The PDK used here is ASAP7 with modified .lib files: the timing, capacitance and power values were changed, while the .lef, .gds and wire RC files are unchanged. All results below are for the modified .lib, and differ from what the original PDK gives.

`src/rtl/ctrl_antitrepidacao.sv`:
```
// ctrl_antitrepidacao: debounces a bouncing input with a 2-flop synchroniser and stability counter,
// producing a filtered level, one-cycle edge pulses and a saturating count of rejected bounces.
module ctrl_antitrepidacao #(
    parameter int   N_ESTAVEL   = 16,
    parameter int   W_CNT       = 8,
    parameter int   W_TREP      = 8,
    parameter logic NIVEL_RESET = 1'b0
) (
    input  logic              clkIn,
    input  logic              clr,
    input  logic              entrada,
    input  logic              limpa_trep,
    output logic              saida,
    output logic              pulso_sub,
    output logic              pulso_desc,
    output logic              ocupado,
    output logic [W_TREP-1:0] n_trep
);
    typedef enum logic {ESTAVEL, CONTANDO} estado_t;
    localparam logic [W_CNT-1:0]  CNT_FIM  = W_CNT'(N_ESTAVEL - 1);
    localparam logic [W_TREP-1:0] TREP_MAX = '1;
    estado_t           r_estado, w_prox;
    logic              r_sinc1, r_sinc2, r_saida, r_sub, r_desc;
    logic              w_saida, w_sub, w_desc, w_aborta;
    logic [W_CNT-1:0]  r_cnt, w_cnt;
    logic [W_TREP-1:0] r_trep, w_trep;
    always_comb begin
        w_prox   = r_estado;
        w_cnt    = '0;
        w_saida  = r_saida;
        w_sub    = 1'b0;
        w_desc   = 1'b0;
        w_aborta = 1'b0;
        case (r_estado)
            ESTAVEL: w_prox = (r_sinc2 != r_saida) ? CONTANDO : ESTAVEL;
            CONTANDO: begin
                if (r_sinc2 == r_saida) begin
                    w_prox   = ESTAVEL;
                    w_aborta = 1'b1;
                end else if (r_cnt == CNT_FIM) begin
                    w_prox  = ESTAVEL;
                    w_saida = ~r_saida;
                    w_sub   = ~r_saida;
                    w_desc  = r_saida;
                end else begin
                    w_cnt = r_cnt + W_CNT'(1);
                end
            end
        endcase
        // clear wins over a same-cycle abort; the count sticks at all-ones
        w_trep = limpa_trep ? '0 : (w_aborta && r_trep != TREP_MAX) ? r_trep + W_TREP'(1) : r_trep;
    end
    always_ff @(posedge clkIn or negedge clr) begin
        if (!clr) begin
            r_sinc1  <= NIVEL_RESET;
            r_sinc2  <= NIVEL_RESET;
            r_saida  <= NIVEL_RESET;
            r_estado <= ESTAVEL;
            r_cnt    <= '0;
            r_trep   <= '0;
            r_sub    <= 1'b0;
            r_desc   <= 1'b0;
        end else begin
            r_sinc1  <= entrada;
            r_sinc2  <= r_sinc1;
            r_saida  <= w_saida;
            r_estado <= w_prox;
            r_cnt    <= w_cnt;
            r_trep   <= w_trep;
            r_sub    <= w_sub;
            r_desc   <= w_desc;
        end
    end
    assign saida      = r_saida;
    assign pulso_sub  = r_sub;
    assign pulso_desc = r_desc;
    assign ocupado    = (r_estado == CONTANDO);
    assign n_trep     = r_trep;
endmodule

```
`config.mk`:
```
export PLATFORM = asap7
export DESIGN_NAME = ctrl_antitrepidacao
export DESIGN_NICKNAME = d
export VERILOG_FILES = /design/src/rtl/ctrl_antitrepidacao.sv
export SDC_FILE = /design/constraint.sdc
export NUM_CORES = 1
export LEC_CHECK = 0
export BUFFER_PORTS_ARGS = -buffer_cell BUFx4_ASAP7_75t_R
export CAP_MARGIN = 20
export CORE_ASPECT_RATIO = 1.1
export CORE_MARGIN = 1.2
export CORE_UTILIZATION = 40
export CORNER = WC
export DETAILED_ROUTE_END_ITERATION = 10
export SYNTH_ARGS = -nofsm -noshare
export SYNTH_HDL_FRONTEND = slang
export SYNTH_SLANG_ARGS = --single-unit
export WC_NLDM_LIB_FILES = /design/modified/asap7sc7p5t_AO_RVT_SS_nldm_211120.lib /design/modified/asap7sc7p5t_INVBUF_RVT_SS_nldm_220122.lib /design/modified/asap7sc7p5t_OA_RVT_SS_nldm_211120.lib /design/modified/asap7sc7p5t_SIMPLE_RVT_SS_nldm_211120.lib /design/modified/asap7sc7p5t_SEQ_RVT_SS_nldm_220123.lib
```
`constraint.sdc`:
```
# times in ps, capacitances in fF
create_clock -name clkIn -period 290 [get_ports clkIn]
set_input_delay 0 -clock clkIn [delete_from_list [all_inputs] [get_ports clkIn]]
set_output_delay 0 -clock clkIn [all_outputs]
set_load 1 [all_outputs]
```
`asap7_excerpts/config.mk`:
```
# From asap7/config.mk (excerpt)
# The design's config.mk overrides what is set with ?=.
export DONT_USE_CELLS          = *x1p*_ASAP7* *xp*_ASAP7*
export DONT_USE_CELLS          += SDF* ICG*
export PLACE_DENSITY ?= 0.60
export MIN_ROUTING_LAYER       ?= M2
export MIN_CLK_ROUTING_LAYER   ?= M4
export MAX_ROUTING_LAYER       ?= M7
```
`asap7_excerpts/tech.lef`:
```
# From asap7/lef/asap7_tech_1x_201209.lef (excerpt)
LAYER M2
  TYPE ROUTING ;
  DIRECTION HORIZONTAL ;
  WIDTH 0.018 ;
  PITCH 0.045 0.036 ;
END M2
LAYER M3
  TYPE ROUTING ;
  DIRECTION VERTICAL ;
  PITCH 0.036 ;
  WIDTH 0.018 ;
END M3
LAYER M4
  TYPE ROUTING ;
  DIRECTION HORIZONTAL ;
  PITCH 0.048 ;
  WIDTH 0.024 ;
END M4
LAYER M5
  TYPE ROUTING ;
  DIRECTION VERTICAL ;
  PITCH 0.048 ;
  WIDTH 0.024 ;
END M5
LAYER M6
  TYPE ROUTING ;
  DIRECTION HORIZONTAL ;
  PITCH 0.064 ;
  WIDTH 0.032 ;
END M6
LAYER M7
  TYPE ROUTING ;
  DIRECTION VERTICAL ;
  PITCH 0.064 ;
  WIDTH 0.032 ;
  TYPE ROUTING ;
  DIRECTION VERTICAL ;
END M7
# From asap7/lef/asap7sc7p5t_28_R_1x_220121a.lef (excerpt)
SITE asap7sc7p5t
  CLASS CORE ;
  SIZE 0.054 BY 0.270 ;
END asap7sc7p5t
```
`asap7_excerpts/setRC.tcl`:
```
# From asap7/setRC.tcl (excerpt)
# kohm/um and fF/um, for estimates until the routed wires are extracted.
set_layer_rc -layer M2 -resistance 4.62311E-02 -capacitance 1.84542E-01
set_layer_rc -layer M3 -resistance 3.63251E-02 -capacitance 1.53955E-01
set_layer_rc -layer M4 -resistance 2.03083E-02 -capacitance 1.89434E-01
set_layer_rc -layer M5 -resistance 1.93005E-02 -capacitance 1.71593E-01
set_layer_rc -layer M6 -resistance 1.18619E-02 -capacitance 1.76146E-01
set_layer_rc -layer M7 -resistance 1.25311E-02 -capacitance 1.47030E-01
set_wire_rc -signal -resistance 3.23151E-02 -capacitance 1.73323E-01
set_wire_rc -clock -resistance 5.13971E-02 -capacitance 1.44549E-01
```
`asap7_excerpts/modified/cells.lib`:
```
/* Modified .lib (not the original ASAP7 values) */
/* Excerpt of the modified library that the flow read. Cells: for some kinds of gate, the type with
   the most instances after synthesis of run 1. Some cells of the worst setup path after synthesis
   of run 1 are included. Some of that path's arcs have their delay table, with only the index
   points near the path's slews and loads. The other tables are samples, cut to their first index
   points. All files have the units and conditions of the first. Other cells, attributes and tables
   are omitted. */
/* /design/modified/asap7sc7p5t_AO_RVT_SS_nldm_211120.lib (modified) */
library (asap7sc7p5t_AO_RVT_SS_nldm_211120) {
  delay_model : table_lookup;
  capacitive_load_unit (1,ff);
  leakage_power_unit : "1pW";
  time_unit : "1ps";
  voltage_unit : "1V";
  nom_voltage : 0.63;
  lu_table_template (delay_template_7x7_x1) {
    variable_1 : input_net_transition;
    variable_2 : total_output_net_capacitance;
  }
  cell (AO21x1_ASAP7_75t_R) {
    area : 0.08748;
    leakage_power () {
      value : 1866.82;
    }
    pin (Y) {
      direction : output;
      function : "(A1 * A2) + (B)";
      timing () {
        related_pin : "A1";
        timing_sense : positive_unate;
        timing_type : combinational;
        cell_rise (delay_template_7x7_x1) {
          index_1 ("5, 10");
          index_2 ("0.72, 1.44");
          values ( \
            "21.0961, 25.5853", \
            "22.1757, 26.6675" \
          );
        }
      }
    }
    pin (A1) {
      direction : input;
      capacitance : 0.411605;
      rise_capacitance : 0.411605;
      fall_capacitance : 0.405648;
    }
    pin (A2) {
      direction : input;
      capacitance : 0.422602;
      rise_capacitance : 0.422411;
      fall_capacitance : 0.422602;
    }
    pin (B) {
      direction : input;
      capacitance : 0.423313;
      rise_capacitance : 0.420273;
      fall_capacitance : 0.423313;
    }
  }
}
/* /design/modified/asap7sc7p5t_INVBUF_RVT_SS_nldm_220122.lib (modified) */
library (asap7sc7p5t_INVBUF_RVT_SS_nldm_211120) {
  lu_table_template (delay_template_7x7_x1) {
    variable_1 : input_net_transition;
    variable_2 : total_output_net_capacitance;
  }
  power_lut_template (power_template_7x7_x1) {
    variable_1 : input_transition_time;
    variable_2 : total_output_net_capacitance;
  }
  cell (BUFx2_ASAP7_75t_R) {
    area : 0.0729;
    leakage_power () {
      value : 2470.53;
    }
    pin (Y) {
      direction : output;
      function : "A";
      internal_power () {
        related_pin : "A";
        rise_power (power_template_7x7_x1) {
          index_1 ("5, 10, 20");
          index_2 ("1.44, 2.88");
          values ( \
            "0.195816, 0.204735", \
            "0.193109, 0.201729", \
            "0.187153, 0.194457" \
          );
        }
      }
    }
    pin (A) {
      direction : input;
      capacitance : 0.390005;
      rise_capacitance : 0.390005;
      fall_capacitance : 0.389909;
    }
  }
  cell (BUFx6f_ASAP7_75t_R) {
    area : 0.1458;
    pin (Y) {
      direction : output;
      function : "A";
      timing () {
        related_pin : "A";
        timing_sense : positive_unate;
        timing_type : combinational;
        cell_rise (delay_template_7x7_x1) {
          index_1 ("5, 10, 20, 40");
          index_2 ("2.88, 5.76");
          values ( \
            "21.7655, 25.7806", \
            "23.7815, 27.865", \
            "27.6557, 31.6373", \
            "34.6401, 38.5963" \
          );
        }
      }
    }
    pin (A) {
      direction : input;
      capacitance : 0.861815;
      rise_capacitance : 0.861815;
      fall_capacitance : 0.860875;
    }
  }
  cell (INVx1_ASAP7_75t_R) {
    area : 0.04374;
    leakage_power () {
      value : 784.945;
    }
    pin (Y) {
      direction : output;
      function : "!A";
      timing () {
        related_pin : "A";
        timing_sense : negative_unate;
        timing_type : combinational;
        cell_rise (delay_template_7x7_x1) {
          index_1 ("5, 10");
          index_2 ("0.72, 1.44");
          values ( \
            "6.16034, 9.06645", \
            "7.25741, 10.1836" \
          );
        }
      }
    }
    pin (A) {
      direction : input;
      capacitance : 0.677156;
      rise_capacitance : 0.677156;
      fall_capacitance : 0.676391;
    }
  }
}
/* /design/modified/asap7sc7p5t_OA_RVT_SS_nldm_211120.lib (modified) */
library (asap7sc7p5t_OA_RVT_SS_nldm_211120) {
  lu_table_template (delay_template_7x7_x1) {
    variable_1 : input_net_transition;
    variable_2 : total_output_net_capacitance;
  }
  cell (OA211x2_ASAP7_75t_R) {
    area : 0.11664;
    pin (Y) {
      direction : output;
      function : "(A1 * B * C) + (A2 * B * C)";
      timing () {
        related_pin : "A2";
        timing_sense : positive_unate;
        timing_type : combinational;
        cell_fall (delay_template_7x7_x1) {
          index_1 ("10, 20");
          index_2 ("1.44, 2.88");
          values ( \
            "47.0061, 52.7549", \
            "49.3056, 55.0408" \
          );
        }
      }
    }
    pin (A1) {
      direction : input;
      capacitance : 0.389165;
      rise_capacitance : 0.387046;
      fall_capacitance : 0.389165;
    }
    pin (A2) {
      direction : input;
      capacitance : 0.414007;
      rise_capacitance : 0.414007;
      fall_capacitance : 0.41362;
    }
    pin (B) {
      direction : input;
      capacitance : 0.31385;
      rise_capacitance : 0.31385;
      fall_capacitance : 0.309544;
    }
    pin (C) {
      direction : input;
      capacitance : 0.322634;
      rise_capacitance : 0.322634;
      fall_capacitance : 0.316711;
    }
  }
  cell (OAI21x1_ASAP7_75t_R) {
    area : 0.11664;
    leakage_power () {
      value : 1641.92;
    }
    pin (Y) {
      direction : output;
      function : "(!A1 * !A2) + (!B)";
    }
    pin (A1) {
      direction : input;
      capacitance : 0.884286;
      rise_capacitance : 0.884286;
      fall_capacitance : 0.875893;
    }
    pin (A2) {
      direction : input;
      capacitance : 0.751956;
      rise_capacitance : 0.751956;
      fall_capacitance : 0.750349;
    }
    pin (B) {
      direction : input;
      capacitance : 1.0041;
      rise_capacitance : 1.00331;
      fall_capacitance : 1.0041;
    }
  }
}
/* /design/modified/asap7sc7p5t_SIMPLE_RVT_SS_nldm_211120.lib (modified) */
library (asap7sc7p5t_SIMPLE_RVT_SS_nldm_211120) {
  lu_table_template (delay_template_7x7_x1) {
    variable_1 : input_net_transition;
    variable_2 : total_output_net_capacitance;
  }
  power_lut_template (power_template_7x7_x1) {
    variable_1 : input_transition_time;
    variable_2 : total_output_net_capacitance;
  }
  cell (AND3x1_ASAP7_75t_R) {
    area : 0.08748;
    leakage_power () {
      value : 995.148;
    }
    pin (Y) {
      direction : output;
      function : "(A * B * C)";
      timing () {
        related_pin : "B";
        timing_sense : positive_unate;
        timing_type : combinational;
        cell_rise (delay_template_7x7_x1) {
          index_1 ("10, 20");
          index_2 ("0.72, 1.44");
          values ( \
            "23.7555, 27.7648", \
            "25.4058, 29.4005" \
          );
        }
      }
      internal_power () {
        related_pin : "C";
        rise_power (power_template_7x7_x1) {
          index_1 ("5, 10");
          index_2 ("0.72, 1.44, 2.88");
          values ( \
            "0.0920789, 0.0955006, 0.0990189", \
            "0.0898815, 0.0932271, 0.0967419" \
          );
        }
      }
    }
    pin (A) {
      direction : input;
      capacitance : 0.438934;
      rise_capacitance : 0.437637;
      fall_capacitance : 0.438934;
    }
    pin (B) {
      direction : input;
      capacitance : 0.408906;
      rise_capacitance : 0.408906;
      fall_capacitance : 0.401587;
    }
    pin (C) {
      direction : input;
      capacitance : 0.408274;
      rise_capacitance : 0.408274;
      fall_capacitance : 0.399541;
    }
  }
  cell (NAND2x1_ASAP7_75t_R) {
    area : 0.08748;
    leakage_power () {
      value : 1081.09;
    }
    pin (Y) {
      direction : output;
      function : "(!A) + (!B)";
      timing () {
        related_pin : "B";
        timing_sense : negative_unate;
        timing_type : combinational;
        cell_rise (delay_template_7x7_x1) {
          index_1 ("10, 20, 40");
          index_2 ("0.72, 1.44");
          values ( \
            "7.81822, 10.5914", \
            "9.82688, 12.499", \
            "12.9391, 16.4571" \
          );
        }
      }
    }
    pin (A) {
      direction : input;
      capacitance : 0.887903;
      rise_capacitance : 0.887903;
      fall_capacitance : 0.856723;
    }
    pin (B) {
      direction : input;
      capacitance : 0.887466;
      rise_capacitance : 0.887378;
      fall_capacitance : 0.887466;
    }
  }
  cell (NOR2x1_ASAP7_75t_R) {
    area : 0.08748;
    leakage_power () {
      value : 1041.45;
    }
    pin (Y) {
      direction : output;
      function : "(!A * !B)";
      timing () {
        related_pin : "A";
        timing_sense : negative_unate;
        timing_type : combinational;
        cell_rise (delay_template_7x7_x1) {
          index_1 ("5, 10");
          index_2 ("0.72, 1.44, 2.88");
          values ( \
            "8.92461, 11.9007, 17.7878", \
            "9.96915, 12.9673, 18.8787" \
          );
        }
      }
    }
    pin (A) {
      direction : input;
      capacitance : 1.09064;
      rise_capacitance : 1.05919;
      fall_capacitance : 1.09064;
    }
    pin (B) {
      direction : input;
      capacitance : 1.10856;
      rise_capacitance : 1.10856;
      fall_capacitance : 1.10656;
    }
  }
  cell (OR4x1_ASAP7_75t_R) {
    area : 0.10206;
    leakage_power () {
      value : 630.1;
    }
    pin (Y) {
      direction : output;
      function : "(A) + (B) + (C) + (D)";
      timing () {
        related_pin : "C";
        timing_sense : positive_unate;
        timing_type : combinational;
        cell_fall (delay_template_7x7_x1) {
          index_1 ("5, 10, 20, 40");
          index_2 ("0.72, 1.44, 2.88");
          values ( \
            "48.5725, 54.076, 62.8726", \
            "49.4436, 54.9369, 63.7198", \
            "51.0695, 56.5566, 65.3423", \
            "54.0773, 59.56, 68.3562" \
          );
        }
      }
    }
    pin (A) {
      direction : input;
      capacitance : 0.598307;
      rise_capacitance : 0.598307;
      fall_capacitance : 0.595264;
    }
    pin (B) {
      direction : input;
      capacitance : 0.55067;
      rise_capacitance : 0.543759;
      fall_capacitance : 0.55067;
    }
    pin (C) {
      direction : input;
      capacitance : 0.546321;
      rise_capacitance : 0.537783;
      fall_capacitance : 0.546321;
    }
    pin (D) {
      direction : input;
      capacitance : 0.566942;
      rise_capacitance : 0.556514;
      fall_capacitance : 0.566942;
    }
  }
  cell (TIEHIx1_ASAP7_75t_R) {
    area : 0.04374;
    leakage_power () {
      value : 0.744823;
    }
    pin (H) {
      direction : output;
      function : "1";
    }
  }
  cell (XOR2x2_ASAP7_75t_R) {
    area : 0.16038;
    leakage_power () {
      value : 2336.99;
    }
    pin (Y) {
      direction : output;
      function : "(A * !B) + (!A * B)";
      timing () {
        related_pin : "A";
        timing_sense : positive_unate;
        timing_type : combinational;
        when : "!B";
        cell_rise (delay_template_7x7_x1) {
          index_1 ("5, 10, 20");
          index_2 ("1.44, 2.88, 5.76");
          values ( \
            "21.0578, 24.95, 31.6562", \
            "21.9863, 25.8702, 32.5717", \
            "23.5858, 27.4696, 34.1603" \
          );
        }
      }
    }
    pin (A) {
      direction : input;
      capacitance : 0.643914;
      rise_capacitance : 0.595465;
      fall_capacitance : 0.643914;
    }
    pin (B) {
      direction : input;
      capacitance : 0.684879;
      rise_capacitance : 0.684879;
      fall_capacitance : 0.678796;
    }
  }
}
/* /design/modified/asap7sc7p5t_SEQ_RVT_SS_nldm_220123.lib (modified) */
library (asap7sc7p5t_SEQ_RVT_SS_nldm_220123) {
  lu_table_template (delay_template_7x7) {
    variable_1 : input_net_transition;
    variable_2 : total_output_net_capacitance;
  }
  power_lut_template (passive_power_template_7x1) {
    variable_1 : input_transition_time;
  }
  cell (DFFASRHQNx1_ASAP7_75t_R) {
    area : 0.37908;
    leakage_power () {
      value : 4324.74;
    }
    pin (QN) {
      direction : output;
      function : "IQN";
      timing () {
        related_pin : "CLK";
        timing_sense : non_unate;
        timing_type : rising_edge;
        cell_fall (delay_template_7x7) {
          index_1 ("5, 10");
          index_2 ("0.72, 1.44");
          values ( \
            "65.0797, 72.6557", \
            "66.5637, 74.1568" \
          );
        }
      }
    }
    pin (CLK) {
      direction : input;
      capacitance : 0.386244;
      rise_capacitance : 0.386244;
      fall_capacitance : 0.385722;
      internal_power () {
        when : "(!D * !RESETN * !SETN * !QN)";
        rise_power (passive_power_template_7x1) {
          index_1 ("5, 10, 20");
          values ( \
            "0.301421, 0.299188, 0.295653" \
          );
        }
      }
    }
    pin (D) {
      direction : input;
      capacitance : 0.469752;
      rise_capacitance : 0.469752;
      fall_capacitance : 0.464307;
    }
    pin (RESETN) {
      direction : input;
      capacitance : 0.626582;
      rise_capacitance : 0.626582;
      fall_capacitance : 0.623949;
    }
    pin (SETN) {
      direction : input;
      capacitance : 0.913505;
      rise_capacitance : 0.913505;
      fall_capacitance : 0.913051;
    }
    ff (IQN,IQNN) {
      clear : "!SETN";
      clocked_on : "CLK";
      next_state : "!D";
      preset : "!RESETN";
    }
  }
}
```
The following results are with the modified .lib, not the original.
* Word level (Yosys, flattened, before mapping)
Cells that the tools add are included.
** Storage, ports and cells
- Bits in registers :: 22
- Word-level logic and storage cells :: 37
- Input port bits :: 4
- Output and inout bits :: 12
** Cells by class
- Add/subtract/negate cells :: 2
- Multiplexer cells :: 17
- Equal/unequal tests :: 4
- Reduce and logical (&&, ||, !) cells :: 3
- Bitwise operators :: 3
** Operator list (count)
- 2-to-1 mux 8 bit :: 5
- adder 8 x 1 -> 8 bit (second input constant) :: 2
- 2-to-1 mux 1 bit :: 11
- == test 8 x 4 -> 1 bit (second input constant) :: 1
- != test 8 bit (second input constant) :: 1
- inverter 1 bit :: 3
- AND reduction 3 bit :: 1
- case mux 1 bit (2 select lines) :: 1
- nonzero test 2 bit :: 1
- == test 1 bit :: 1
- logical AND 1 bit :: 1
- != test 1 bit :: 1

* Depth between registers and ports, before layout
Gate-level depths: netlist of run 1.
- Depth after elaboration :: 6
- Gate-level depth with buffers :: 7
- Mapped depth without buffers :: 4

* Least setup slack after synthesis of run 1
Ideal clock, no wire load.
- Kind :: register to register
- From :: register r_trep[6] (netlist: n_trep[6])
- To :: register r_trep[2] (netlist: n_trep[2])
- Library setup time :: 26.3 ps
- Clock period less this slack :: 309.9 ps
- Required time :: 263.7 ps
- Stages on the path, launching flop included :: 8
- Data arrival time :: 283.6 ps
- Path buffers :: 3
- Path slack :: -19.9 ps
- Cell sequence :: DFFASRHQNx1 -> BUFx6f -> OR4x1 -> OA211x2 -> BUFx6f -> NAND2x1 -> AND3x1 -> BUFx6f
** On the way
- Cells in the longest elaborated chain, start to end :: 3
** RTL lines
- start, declared :: RTL line 26 : logic [W_TREP-1:0] r_trep, w_trep;
- start signal, assigned :: RTL line 69 : r_trep <= w_trep;
- != test 8 bit :: RTL line 51 : w_trep = limpa_trep ? '0 : (w_aborta && r_trep != TREP_MAX) ? r_trep + W_TREP'(1) : r_trep;
- logical AND 1 bit :: RTL line 51
- nonzero test 2 bit (no line)
No other way between the ends.
A chain may end at the register's enable or synchronous reset.

* Worst setup path after layout of run 1
- From :: register r_sinc2
- To :: register r_trep[0] (netlist: n_trep[0])
** On the way
- Cells in the longest elaborated chain, start to end :: 5
** RTL lines
- start, declared :: RTL line 23 : logic r_sinc1, r_sinc2, r_saida, r_sub, r_desc;
- start signal, assigned :: RTL line 65 : r_sinc2 <= r_sinc1;
- == test 1 bit :: RTL line 37 : if (r_sinc2 == r_saida) begin
- 2-to-1 mux 1 bit :: RTL line 37
- 2-to-1 mux 1 bit :: RTL line 34 : case (r_estado)
- logical AND 1 bit :: RTL line 51
- nonzero test 2 bit (no line)
No other way between the ends.

* Cells and area after synthesis of run 1, for the excerpt's cell types
** Instances and area
- DFFASRHQNx1 :: count 22, area of all instances 8.340 µm²
- INVx1 :: count 16, area of all instances 0.700 µm²
- AND3x1 :: count 12, area of all instances 1.050 µm²
- BUFx2 :: count 12, area of all instances 0.875 µm²
- NAND2x1 :: count 6, area of all instances 0.525 µm²
- NOR2x1 :: count 6, area of all instances 0.525 µm²
- XOR2x2 :: count 5, area of all instances 0.802 µm²
- OR4x1 :: count 5, area of all instances 0.510 µm²
- BUFx6f :: count 4, area of all instances 0.583 µm²
- OAI21x1 :: count 4, area of all instances 0.467 µm²
- AO21x1 :: count 4, area of all instances 0.350 µm²
- OA211x2 :: count 3, area of all instances 0.350 µm²
- TIEHIx1 :: count 1, area of all instances 0.044 µm²
- other types (10) :: count 20, area of all instances 2.041 µm²
- total :: count 120, area of all instances 17.161 µm²

* Slew, load and delay along the worst setup path after synthesis of run 1
Ideal clock, no wire load.
** Launch
- Kind :: register to register
- Launch clock arrival :: 0.0 ps
** Arcs
- DFFASRHQNx1 :: timing arc CLK -> QN, edges rise -> fall, input slew 0.0 ps, load capacitance 0.86 fF, arc delay 65.1 ps, output arrival 65.1 ps
- BUFx6f :: timing arc A -> Y, edges fall -> fall, input slew 29.9 ps, load capacitance 4.50 fF, arc delay 36.2 ps, output arrival 101.3 ps
- OR4x1 :: timing arc C -> Y, edges fall -> fall, input slew 16.2 ps, load capacitance 0.41 fF, arc delay 48.1 ps, output arrival 149.4 ps
- OA211x2 :: timing arc A2 -> Y, edges fall -> fall, input slew 17.1 ps, load capacitance 0.86 fF, arc delay 46.3 ps, output arrival 195.7 ps
- BUFx6f :: timing arc A -> Y, edges fall -> fall, input slew 20.2 ps, load capacitance 3.57 fF, arc delay 31.5 ps, output arrival 227.2 ps
- NAND2x1 :: timing arc B -> Y, edges fall -> rise, input slew 14.2 ps, load capacitance 0.82 fF, arc delay 9.0 ps, output arrival 236.2 ps
- AND3x1 :: timing arc B -> Y, edges rise -> rise, input slew 12.6 ps, load capacitance 0.86 fF, arc delay 25.0 ps, output arrival 261.2 ps
- BUFx6f :: timing arc A -> Y, edges rise -> rise, input slew 15.1 ps, load capacitance 0.47 fF, arc delay 22.4 ps, output arrival 283.6 ps
** End of the path
- Data arrival time :: 283.6 ps
- Required time :: 263.7 ps
- Path slack :: -19.9 ps

The following results are with the modified .lib, not the original.
==> flow_summary.json, run 1 <==
{
  "status": "finished, final reports clean",
  "critPathSlowestCell": "DFFASRHQNx1",
  "fin_crit_ps": 279.9,
  "r2r_end": "n_trep[0]",
  "timing.hold.ws_ps": 5.778,
  "rsz0062_at_grt": "false",
  "hpwlAfterDp_um": 202.2,
  "drive_gt1_share_pct": 34.38,
  "clock-sinks": 22,
  "start_util_pct": 43.02,
  "finalSetupViolCount": 0,
  "maxSlewViolCount": 0,
  "timing.slew.headroom_pct": 55.91,
  "intPower_mw": 0.1009,
  "crit_chain": "XNOR2x2 -> OA211x2 -> XNOR2x2 -> AND2x2",
  "switching_share_pct": 21.72,
  "worstPathMaxFanout": 6,
  "power_frac_comb_pct": 12.4,
  "cp-start-kind": "flip-flop",
  "hold_path_class": "primary input to asynchronous set/reset pin",
  "gp_congestion": 0.4836,
  "cts_setup_buffers": 0,
  "syn_inst": 120,
  "m4_wirelength_um": 12,
  "synthTopCellsByArea": "DFFASRHQNx1 49%, AND3x1 6.1%, BUFx2 5.1%",
  "drt-m2-wl_um": 108,
  "clk_latency_ps": 73,
  "critPathKind": "flip-flop to flip-flop",
  "max_cap_viol_count": 0,
  "grt_pass1_vias": 1034,
  "antenna_cells": 0,
  "synth_top_area_share_pct": 48.60,
  "grt_pass1_wl_um": 454,
  "drc": 0,
  "cts_max_level": 1,
  "crit_path_frequent_cell": "XNOR2x2",
  "fin_area_um2": 21.93,
  "drt-wirelength-per-cell_um": 1.293,
  "port-buffer-count": 15,
  "critPathMaxStageDelay_ps": 98,
  "reg2reg_from": "r_sinc2",
  "grt_use_total_pct": 4.352,
  "post-place-ws_ps": 15.77,
  "cp.arrival_ps": 333,
  "grt-ovfl-total": 0,
  "fmax_mhz": 3573,
  "viasPerCell": 5.322,
  "power_mw": 0.1293,
  "leakage_nw": 283.9,
  "cts-resized-gates": 0,
  "detail_route.wirelength_um": 269,
  "avgSynthCellArea_um2": 0.1430,
  "p_per_area_nw_per_um2": 5896,
  "clockBufferDepth": 2,
  "ys_warn_count": 1,
  "power_frac_seq_pct": 47.2,
  "hold_viol": 0,
  "synth.distinct_cells": 23,
  "grt_max_degree": 23,
  "cts_tree": "done",
  "numCtsBuffers": 3,
  "die_h_um": 9.270,
  "dieArea_um2": 80.14,
  "firstDrtPassIters": 3,
  "p_sw_mw": 0.02808,
  "critPathBufInv": 0,
  "core.rowCount": 24,
  "cp-end-kind": "flip-flop",
  "synth_top_area_cell": "DFFASRHQNx1",
  "peakVddDrop_uv": 1771,
  "synth-seq-area-share_pct": 48.60,
  "path_delay_family": "flip-flops",
  "rrSetupSlack_ps": 10,
  "worst_slack_ps": 10.10,
  "worstMarginPinSlew_ps": 141.1,
  "synthArstFlopShare_pct": 100.0,
  "yosysMostFrequentCell": "DFFASRHQNx1",
  "postRouteAntennaNets": 0,
  "synth_common_cells": "22 x DFFASRHQNx1, 16 x INVx1, 12 x AND3x1, 12 x BUFx2",
  "path_clk_slew_ps": 61,
  "syn-cell-area_um2": 17.16,
  "place_area_um2": 20.86,
  "routed.top_layer": "M5",
  "nFillCells": 217,
  "vias": 1107,
  "ios": 16,
  "reg2reg_depth": 4,
  "layout.nets": 165,
  "die_w_um": 8.645,
  "routed-wl-m3_um": 137,
  "finalCritPeriodShare_pct": 96.52,
  "hold_buffers": 8,
  "cp.required_ps": 343,
  "ys.flop_type": "DFFASRHQNx1",
  "pwr-share-clk_pct": 40.4,
  "cts-root-buf": "BUFx2",
  "drtIter0Drc": 3,
  "core_um2": 39.89,
  "clock_skew_ps": 6.417,
  "synth-seq-cells": 22,
  "setup_tns_ps": 0,
  "syn2layout_area_growth_pct": 27.78
}
==> per-stage QoR <==
| step | util, % | cells |
|---|---|---|
| 5_1_grt | 54.97 | 208 |
| 3_3_place_gp | 52.30 | 196 |
| 6_report | 54.97 | 208 |
| 2_1_floorplan | - | 141 |
| 4_1_cts | 54.97 | 208 |
| 3_5_place_dp | 52.30 | 196 |
==> power by group through the flow <==
stage	logic, mW	clock network, mW	registers (mW)
2_1_floorplan	0.00937	0	0.0632
3_3_place_gp	0.0141	0	0.0631
6_report	0.0160	0.0522	0.0610
5_1_grt	0.0169	0.0553	0.0612
3_5_place_dp	0.0142	0	0.0631
4_1_cts	0.0161	0.0532	0.0610
==> routing by layer <==
layer  vias up  global-route usage [%]
M1         431                       -
M2         627                   9.190
M3          37                   8.847
M4          12                   1.258
M5           0                   1.840
M6           0                       0
M7           -                       0
==> kinds of logic (layout without fill, tap and decap cells) <==
group	Yosys count	after routing	synth area share [%]
and+or+nand+nor	42	42	22.26
buffers and inverters	35	54	14.27
DFF	22	22	48.60
AOI/OAI and AO/OA	13	13	8.071
xor gates and xnor gates	7	7	6.542
other	1	22	0.2549
==> sequential cells by signal, indices dropped and copies added, names as in the netlist <==
| name | cells |
|---|---|
| saida | 1 |
| ocupado | 1 |
| r_cnt | 8 |
| pulso_sub | 1 |
| r_sinc1 | 1 |
| pulso_desc | 1 |
| r_sinc2 | 1 |
| n_trep | 8 |
==> layout by cell type (no fill, tap or decap), types with 6 or more instances in the layout <==
cell,synthesis,layout
AND3x1,12,12
INVx1,16,16
BUFx6f,4,11
NAND2x1,6,6
DFFASRHQNx1,22,22
TIEHIx1,1,22
BUFx4,0,15
NOR2x1,6,6
BUFx2,12,11
==> area by class of cell <==
| class | instances | area [um2] | area share [%] |
|---|---|---|---|
| clock buffers | 4 | 0.4811 | 2.194 |
| inverters | 16 | 0.6998 | 3.191 |
| multi-input cells | 62 | 6.328 | 28.86 |
| flip-flops and latches | 22 | 8.340 | 38.03 |
| well taps | 48 | 1.400 | 6.383 |
| tie cells | 22 | 0.9623 | 4.388 |
| repair buffers | 34 | 3.718 | 16.95 |
==> tightest hold or removal path: stages <==
cell and delay, ps:
BUFx2 20, BUFx4 32, BUFx2 75
==> how the worst max path moves through the flow <==
stage / start / to / cells past startpoint
6_report: r_sinc2 / n_trep[0] / 4
5_1_grt: r_cnt[2] / r_cnt[7] / 4
3_5_place_dp: n_trep[3] / n_trep[0] / 4
2_1_floorplan: n_trep[6] / n_trep[2] / 7
4_1_cts: r_sinc2 / n_trep[0] / 4
3_3_place_gp: n_trep[2] / n_trep[0] / 4
Note: power is estimated with default switching activity, not from simulation.
==> inputs of run 2 (changes only) <==
--- a/config.mk
+++ b/config.mk
@@ -5,6 +5,7 @@
 export SDC_FILE = /design/constraint.sdc
 export NUM_CORES = 1
 export LEC_CHECK = 0
+export ABC_AREA = 1
 export BUFFER_PORTS_ARGS = -buffer_cell BUFx4_ASAP7_75t_R
 export CAP_MARGIN = 20
 export CORE_ASPECT_RATIO = 1.1
@@ -12,6 +13,7 @@
 export CORE_UTILIZATION = 40
 export CORNER = WC
 export DETAILED_ROUTE_END_ITERATION = 10
+export REMOVE_ABC_BUFFERS = 1
 export SYNTH_ARGS = -nofsm -noshare
 export SYNTH_HDL_FRONTEND = slang
 export SYNTH_SLANG_ARGS = --single-unit
The following results are with the modified .lib, not the original.
==> run 2 against run 1 <==
Register-to-register slack improved by 41 ps. Core utilization decreased by 4.8 points. Final area rose by 14%. Maximum frequency up 13%.
==> flow_summary.json, run 2 <==
{
  "hold_path_class": "primary input to asynchronous set/reset pin",
  "gp_congestion": 0.4782,
  "syn-cell-area_um2": 20.92,
  "finalSetupViolCount": 0,
  "max_cap_viol_count": 0,
  "synth_common_cells": "22 x DFFASRHQNx1, 22 x INVx1, 18 x NAND2x1, 17 x NAND3x1, 11 x NOR2x1",
  "drtIter0Drc": 8,
  "firstDrtPassIters": 3,
  "synth-seq-cells": 22,
  "worstPathMaxFanout": 4,
  "clock_skew_ps": 6.563,
  "path_clk_slew_ps": 60,
  "leakage_nw": 260.5,
  "viasPerCell": 4.996,
  "ios": 16,
  "vias": 1159,
  "start_util_pct": 42.18,
  "cp.required_ps": 290,
  "drive_gt1_share_pct": 30.90,
  "maxSlewViolCount": 0,
  "clockBufferDepth": 2,
  "core.rowCount": 27,
  "dieArea_um2": 92.81,
  "post-place-ws_ps": 57.83,
  "synth-seq-area-share_pct": 39.86,
  "rsz0062_at_grt": "false",
  "timing.slew.headroom_pct": 51.58,
  "drt-wirelength-per-cell_um": 1.259,
  "grt_pass1_wl_um": 524,
  "path_delay_family": "flip-flops",
  "layout.nets": 183,
  "fmax_mhz": 4026,
  "critPathBufInv": 2,
  "critPathSlowestCell": "DFFASRHQNx1",
  "worstMarginPinSlew_ps": 155.0,
  "syn2layout_area_growth_pct": 19.03,
  "avgSynthCellArea_um2": 0.1516,
  "grt_pass1_vias": 1162,
  "hold_viol": 0,
  "synth.distinct_cells": 21,
  "clk_latency_ps": 73,
  "ys.flop_type": "DFFASRHQNx1",
  "cts-resized-gates": 0,
  "critPathMaxStageDelay_ps": 111,
  "finalCritPeriodShare_pct": 85.66,
  "cts_max_level": 1,
  "hpwlAfterDp_um": 226.1,
  "die_w_um": 9.295,
  "detail_route.wirelength_um": 292,
  "critPathKind": "flip-flop to output port",
  "ys_warn_count": 1,
  "grt_use_total_pct": 4.281,
  "cp-end-kind": "output port",
  "antenna_cells": 0,
  "peakVddDrop_uv": 1475,
  "synth_top_area_share_pct": 39.86,
  "synthArstFlopShare_pct": 100.0,
  "worst_slack_ps": 41.59,
  "cts-root-buf": "BUFx2",
  "synth_top_area_cell": "DFFASRHQNx1",
  "port-buffer-count": 15,
  "cp.arrival_ps": 248,
  "clock-sinks": 22,
  "setup_tns_ps": 0,
  "core_um2": 49.60,
  "fin_crit_ps": 248.4,
  "status": "finished, final reports clean",
  "crit_chain": "INVx1 -> BUFx4",
  "p_per_area_nw_per_um2": 5197,
  "cp-start-kind": "flip-flop",
  "drc": 0,
  "die_h_um": 9.985,
  "cts_tree": "done",
  "syn_inst": 138,
  "synthTopCellsByArea": "DFFASRHQNx1 40%, NAND3x1 13%, NAND2x1 7.5%",
  "grt-ovfl-total": 0,
  "postRouteAntennaNets": 0,
  "numCtsBuffers": 3,
  "final_cell_mix": "22 x INVx1, 22 x DFFASRHQNx1, 22 x TIEHIx1",
  "grt_max_degree": 23
}
==> run 2: changes by cell type in the layout (fill, tap and decap cells not counted), sizes merged, moves of 9 or more <==
cell	change
NOR2	+11
BUF	-11
AND3	-10
NAND2	+18
NAND3	+18
INV	+9
==> run 2: path summary, 6_finish.rpt <==
check                           start        end  cells after the start  slack, ps
min in group clkIn         limpa_trep  n_trep[6]                      6          7
max in group asynchronous         clr   r_cnt[7]                      3        247
min reg2reg                   r_sinc1    r_sinc2                      1         52
min                               clr  n_trep[4]                      3          4
max                         n_trep[0]  n_trep[0]                      2         42
max reg2reg                  r_cnt[0]   r_cnt[2]                      5         51
==> run 2: layout make-up <==
class	count	area, um2
Clock buffer	4	0.4811
Fill cell	275	24.70
Inverter	25	1.137
Multi-Input combinational cell	82	10.29
Sequential cell	22	8.340
Tap cell	54	1.575
Tie cell	22	0.9623
Timing Repair Buffer	23	2.114
==> run 2: metal layers <==
metal	vias to the layer above	wire (um)	share of wire, %	global-route usage [%]
M1	467	-	-	-
M2	639	114	39	9.238
M3	39	146	50	8.465
M4	14	18	6.2	1.570
M5	0	13	4.5	1.593
M6	0	0	0	0
M7	-	0	0	0
==> run 2: cells by family after synthesis <==
logic type	after synthesis	synth area share, %
flops	22	39.86
compound gates	6	3.206
other cells	1	0.2091
xor+xnor	10	7.666
buf+inv	33	10.73
simple gates	66	38.33
==> run 2: worst reg2reg max path, stage by stage (launching register included) <==
cell and delay, ps:
DFFASRHQNx1 95, NOR2x1 38, NAND3x2 32, NAND2x2 16, OR2x2 35, INVx2 6
==> run 2: per-stage QoR <==
step	power [mW]	util (%)	hold slack [ps]	instance area, um2	cells
2_1_floorplan	0.07327	-	-22.88	20.73	151
3_3_place_gp	0.07783	48.06	23.66	23.84	220
3_5_place_dp	0.07805	48.06	23.66	23.84	220
4_1_cts	0.1317	50.21	2.825	24.90	232
5_1_grt	0.1344	50.21	4.688	24.90	232
6_report	0.1294	50.21	4.342	24.90	232
==> run 2: power breakdown <==
| group | total (mW) | internal (mW) | switching (mW) |
|---|---|---|---|
| Sequential | 0.0617 | 0.0600 | 0.00160 |
| Clock | 0.0519 | 0.0316 | 0.0203 |
| Combinational | 0.0159 | 0.00685 | 0.00881 |
==> run 2: what timing repair did <==
item,4_1_cts,5_1_grt
hold buffers,8,0
endpoints found under the hold margin,28,0
setup buffers,0,0
setup endpoints to repair,0,0
==> inputs of run 3 (changes only) <==
--- a/config.mk
+++ b/config.mk
@@ -7,12 +7,15 @@
 export LEC_CHECK = 0
 export ABC_AREA = 1
 export BUFFER_PORTS_ARGS = -buffer_cell BUFx4_ASAP7_75t_R
-export CAP_MARGIN = 20
+export CAP_MARGIN = 5
+export CELL_PAD_IN_SITES_DETAIL_PLACEMENT = 0
+export CELL_PAD_IN_SITES_GLOBAL_PLACEMENT = 1
 export CORE_ASPECT_RATIO = 1.1
 export CORE_MARGIN = 1.2
 export CORE_UTILIZATION = 40
 export CORNER = WC
 export DETAILED_ROUTE_END_ITERATION = 10
+export PLACE_DENSITY_LB_ADDON = 0.2
 export REMOVE_ABC_BUFFERS = 1
 export SYNTH_ARGS = -nofsm -noshare
 export SYNTH_HDL_FRONTEND = slang
The following results are with the modified .lib, not the original.
==> run 3 against run 2 <==
Non-clock buffer count did not move. Worst setup slack improved by 3.2 ps. Worst hold slack gained 2.3 ps. Core utilization is the same. Sequential share of layout area is the same. Register-to-register slack about the same. Sequential power hardly changed. Clock power is essentially flat. Via count grew 1.7%. Critical path type unchanged. Critical endpoint unchanged. Largest cell class unchanged. Largest power group unchanged.
==> flow_summary.json, run 3 (synthesized netlist as in run 2, its figures left out) <==
{
  "drtIter0Drc": 23,
  "cts_max_level": 1,
  "firstDrtPassIters": 4,
  "timing.hold.ws_ps": 6.662,
  "placed_cells": 220,
  "ios": 16,
  "antenna_cells": 0,
  "clock-sinks": 22,
  "cp-start-kind": "flip-flop",
  "pwr-share-clk_pct": 40.3,
  "intPower_mw": 0.09854,
  "vias": 1179,
  "rsz0062_at_grt": "false",
  "p_sw_mw": 0.03089,
  "hpwlAfterDp_um": 226.6,
  "worst_slack_ps": 44.76,
  "grt_max_degree": 23,
  "postRouteAntennaNets": 0,
  "dieArea_um2": 92.81,
  "core.rowCount": 27,
  "rrSetupSlack_ps": 51,
  "cp.required_ps": 290,
  "maxSlewViolCount": 0,
  "clockBufferDepth": 2,
  "viasPerCell": 5.082,
  "die_h_um": 9.985,
  "drc": 0,
  "nFillCells": 268,
  "grt_pass1_wl_um": 532,
  "cts-root-buf": "BUFx2",
  "start_util_pct": 42.18,
  "leakage_nw": 260.5,
  "cp.arrival_ps": 245,
  "die_w_um": 9.295,
  "hold_path_class": "primary input to asynchronous set/reset pin",
  "hold_viol": 0,
  "peakVddDrop_uv": 1647,
  "grt_use_total_pct": 4.345,
  "power_frac_seq_pct": 47.5,
  "drt-wirelength-per-cell_um": 1.263,
  "layout.nets": 183,
  "clock_skew_ps": 7.615,
  "port-buffer-count": 15,
  "setup_tns_ps": 0,
  "reg2reg_from": "r_cnt[6]",
  "finalSetupViolCount": 0,
  "fin_util_pct": 50.21,
  "power_mw": 0.1297,
  "fmax_mhz": 4078,
  "numCtsBuffers": 3,
  "max_cap_viol_count": 0,
  "path_clk_slew_ps": 62,
  "r2r_end": "r_cnt[1]",
  "finalCritPeriodShare_pct": 84.57,
  "cts_setup_buffers": 0,
  "syn2layout_area_growth_pct": 19.03,
  "gp_congestion": 0.4993,
  "worstMarginPinSlew_ps": 149.1,
  "clk_latency_ps": 74,
  "power_frac_comb_pct": 12.2,
  "core_um2": 49.60,
  "detail_route.wirelength_um": 293,
  "place_area_um2": 23.84,
  "critPathKind": "flip-flop to output port",
  "reg2reg_depth": 6,
  "drive_gt1_share_pct": 30.90,
  "cp-end-kind": "output port",
  "p_per_area_nw_per_um2": 5208,
  "timing.slew.headroom_pct": 53.42,
  "cts_tree": "done",
  "status": "finished, final reports clean",
  "switching_share_pct": 23.82,
  "fin_crit_ps": 245.2,
  "grt-ovfl-total": 0,
  "final_cell_mix": "22 x INVx1, 22 x DFFASRHQNx1, 22 x TIEHIx1",
  "fin_cells": 232,
  "fin_area_um2": 24.90,
  "worstPathMaxFanout": 4,
  "grt_pass1_vias": 1157,
  "post-place-ws_ps": 57.47
}
-- run 3: power by group through the flow --
stage / registers (mW) / logic (mW) / clock network (mW)
finish: 0.0616 / 0.0158 / 0.0522
global route: 0.0618 / 0.0170 / 0.0553
CTS: 0.0616 / 0.0159 / 0.0533
detailed placement: 0.0637 / 0.0143 / 0
global placement: 0.0636 / 0.0142 / 0
floorplan: 0.0635 / 0.00973 / 0
-- run 3: worst max-delay path by stage --
stage                   start        end  slack [ps]  depth (start not counted)
finish              n_trep[0]  n_trep[0]          45                          2
global route        n_trep[0]  n_trep[0]          33                          2
floorplan            r_cnt[0]   r_cnt[2]          71                          5
detailed placement   r_cnt[0]   r_cnt[2]          57                          5
global placement     r_cnt[0]   r_cnt[2]          59                          5
CTS                 n_trep[0]  n_trep[0]          42                          2
-- run 3: cell type report --
cell class | instances | area [um2] | area share [%]
clock buffer | 4 | 0.4811 | 1.932
inverter | 25 | 1.137 | 4.567
multi-input combinational | 82 | 10.29 | 41.34
sequential | 22 | 8.340 | 33.49
tap | 54 | 1.575 | 6.323
tie | 22 | 0.9623 | 3.864
timing repair buffer | 23 | 2.114 | 8.489
-- run 3: routing by layer --
metal	GRT usage, %	wire length [um]	up-vias
M1	-	-	467
M2	9.541	115	663
M3	8.904	159	36
M4	1.352	12	13
M5	1.274	6	0
M6	0	0	0
M7	0	0	-
-- run 3: what timing repair did --
action / 4_1_cts / 5_1_grt
resized for setup: 0 / 0
hold buffers: 8 / 0
endpoints found under the hold margin: 27 / 0
-- run 3: critical path: stages, from the launching register on --
cell and delay (ps):
DFFASRHQNx1 110, INVx1 22, BUFx4 40
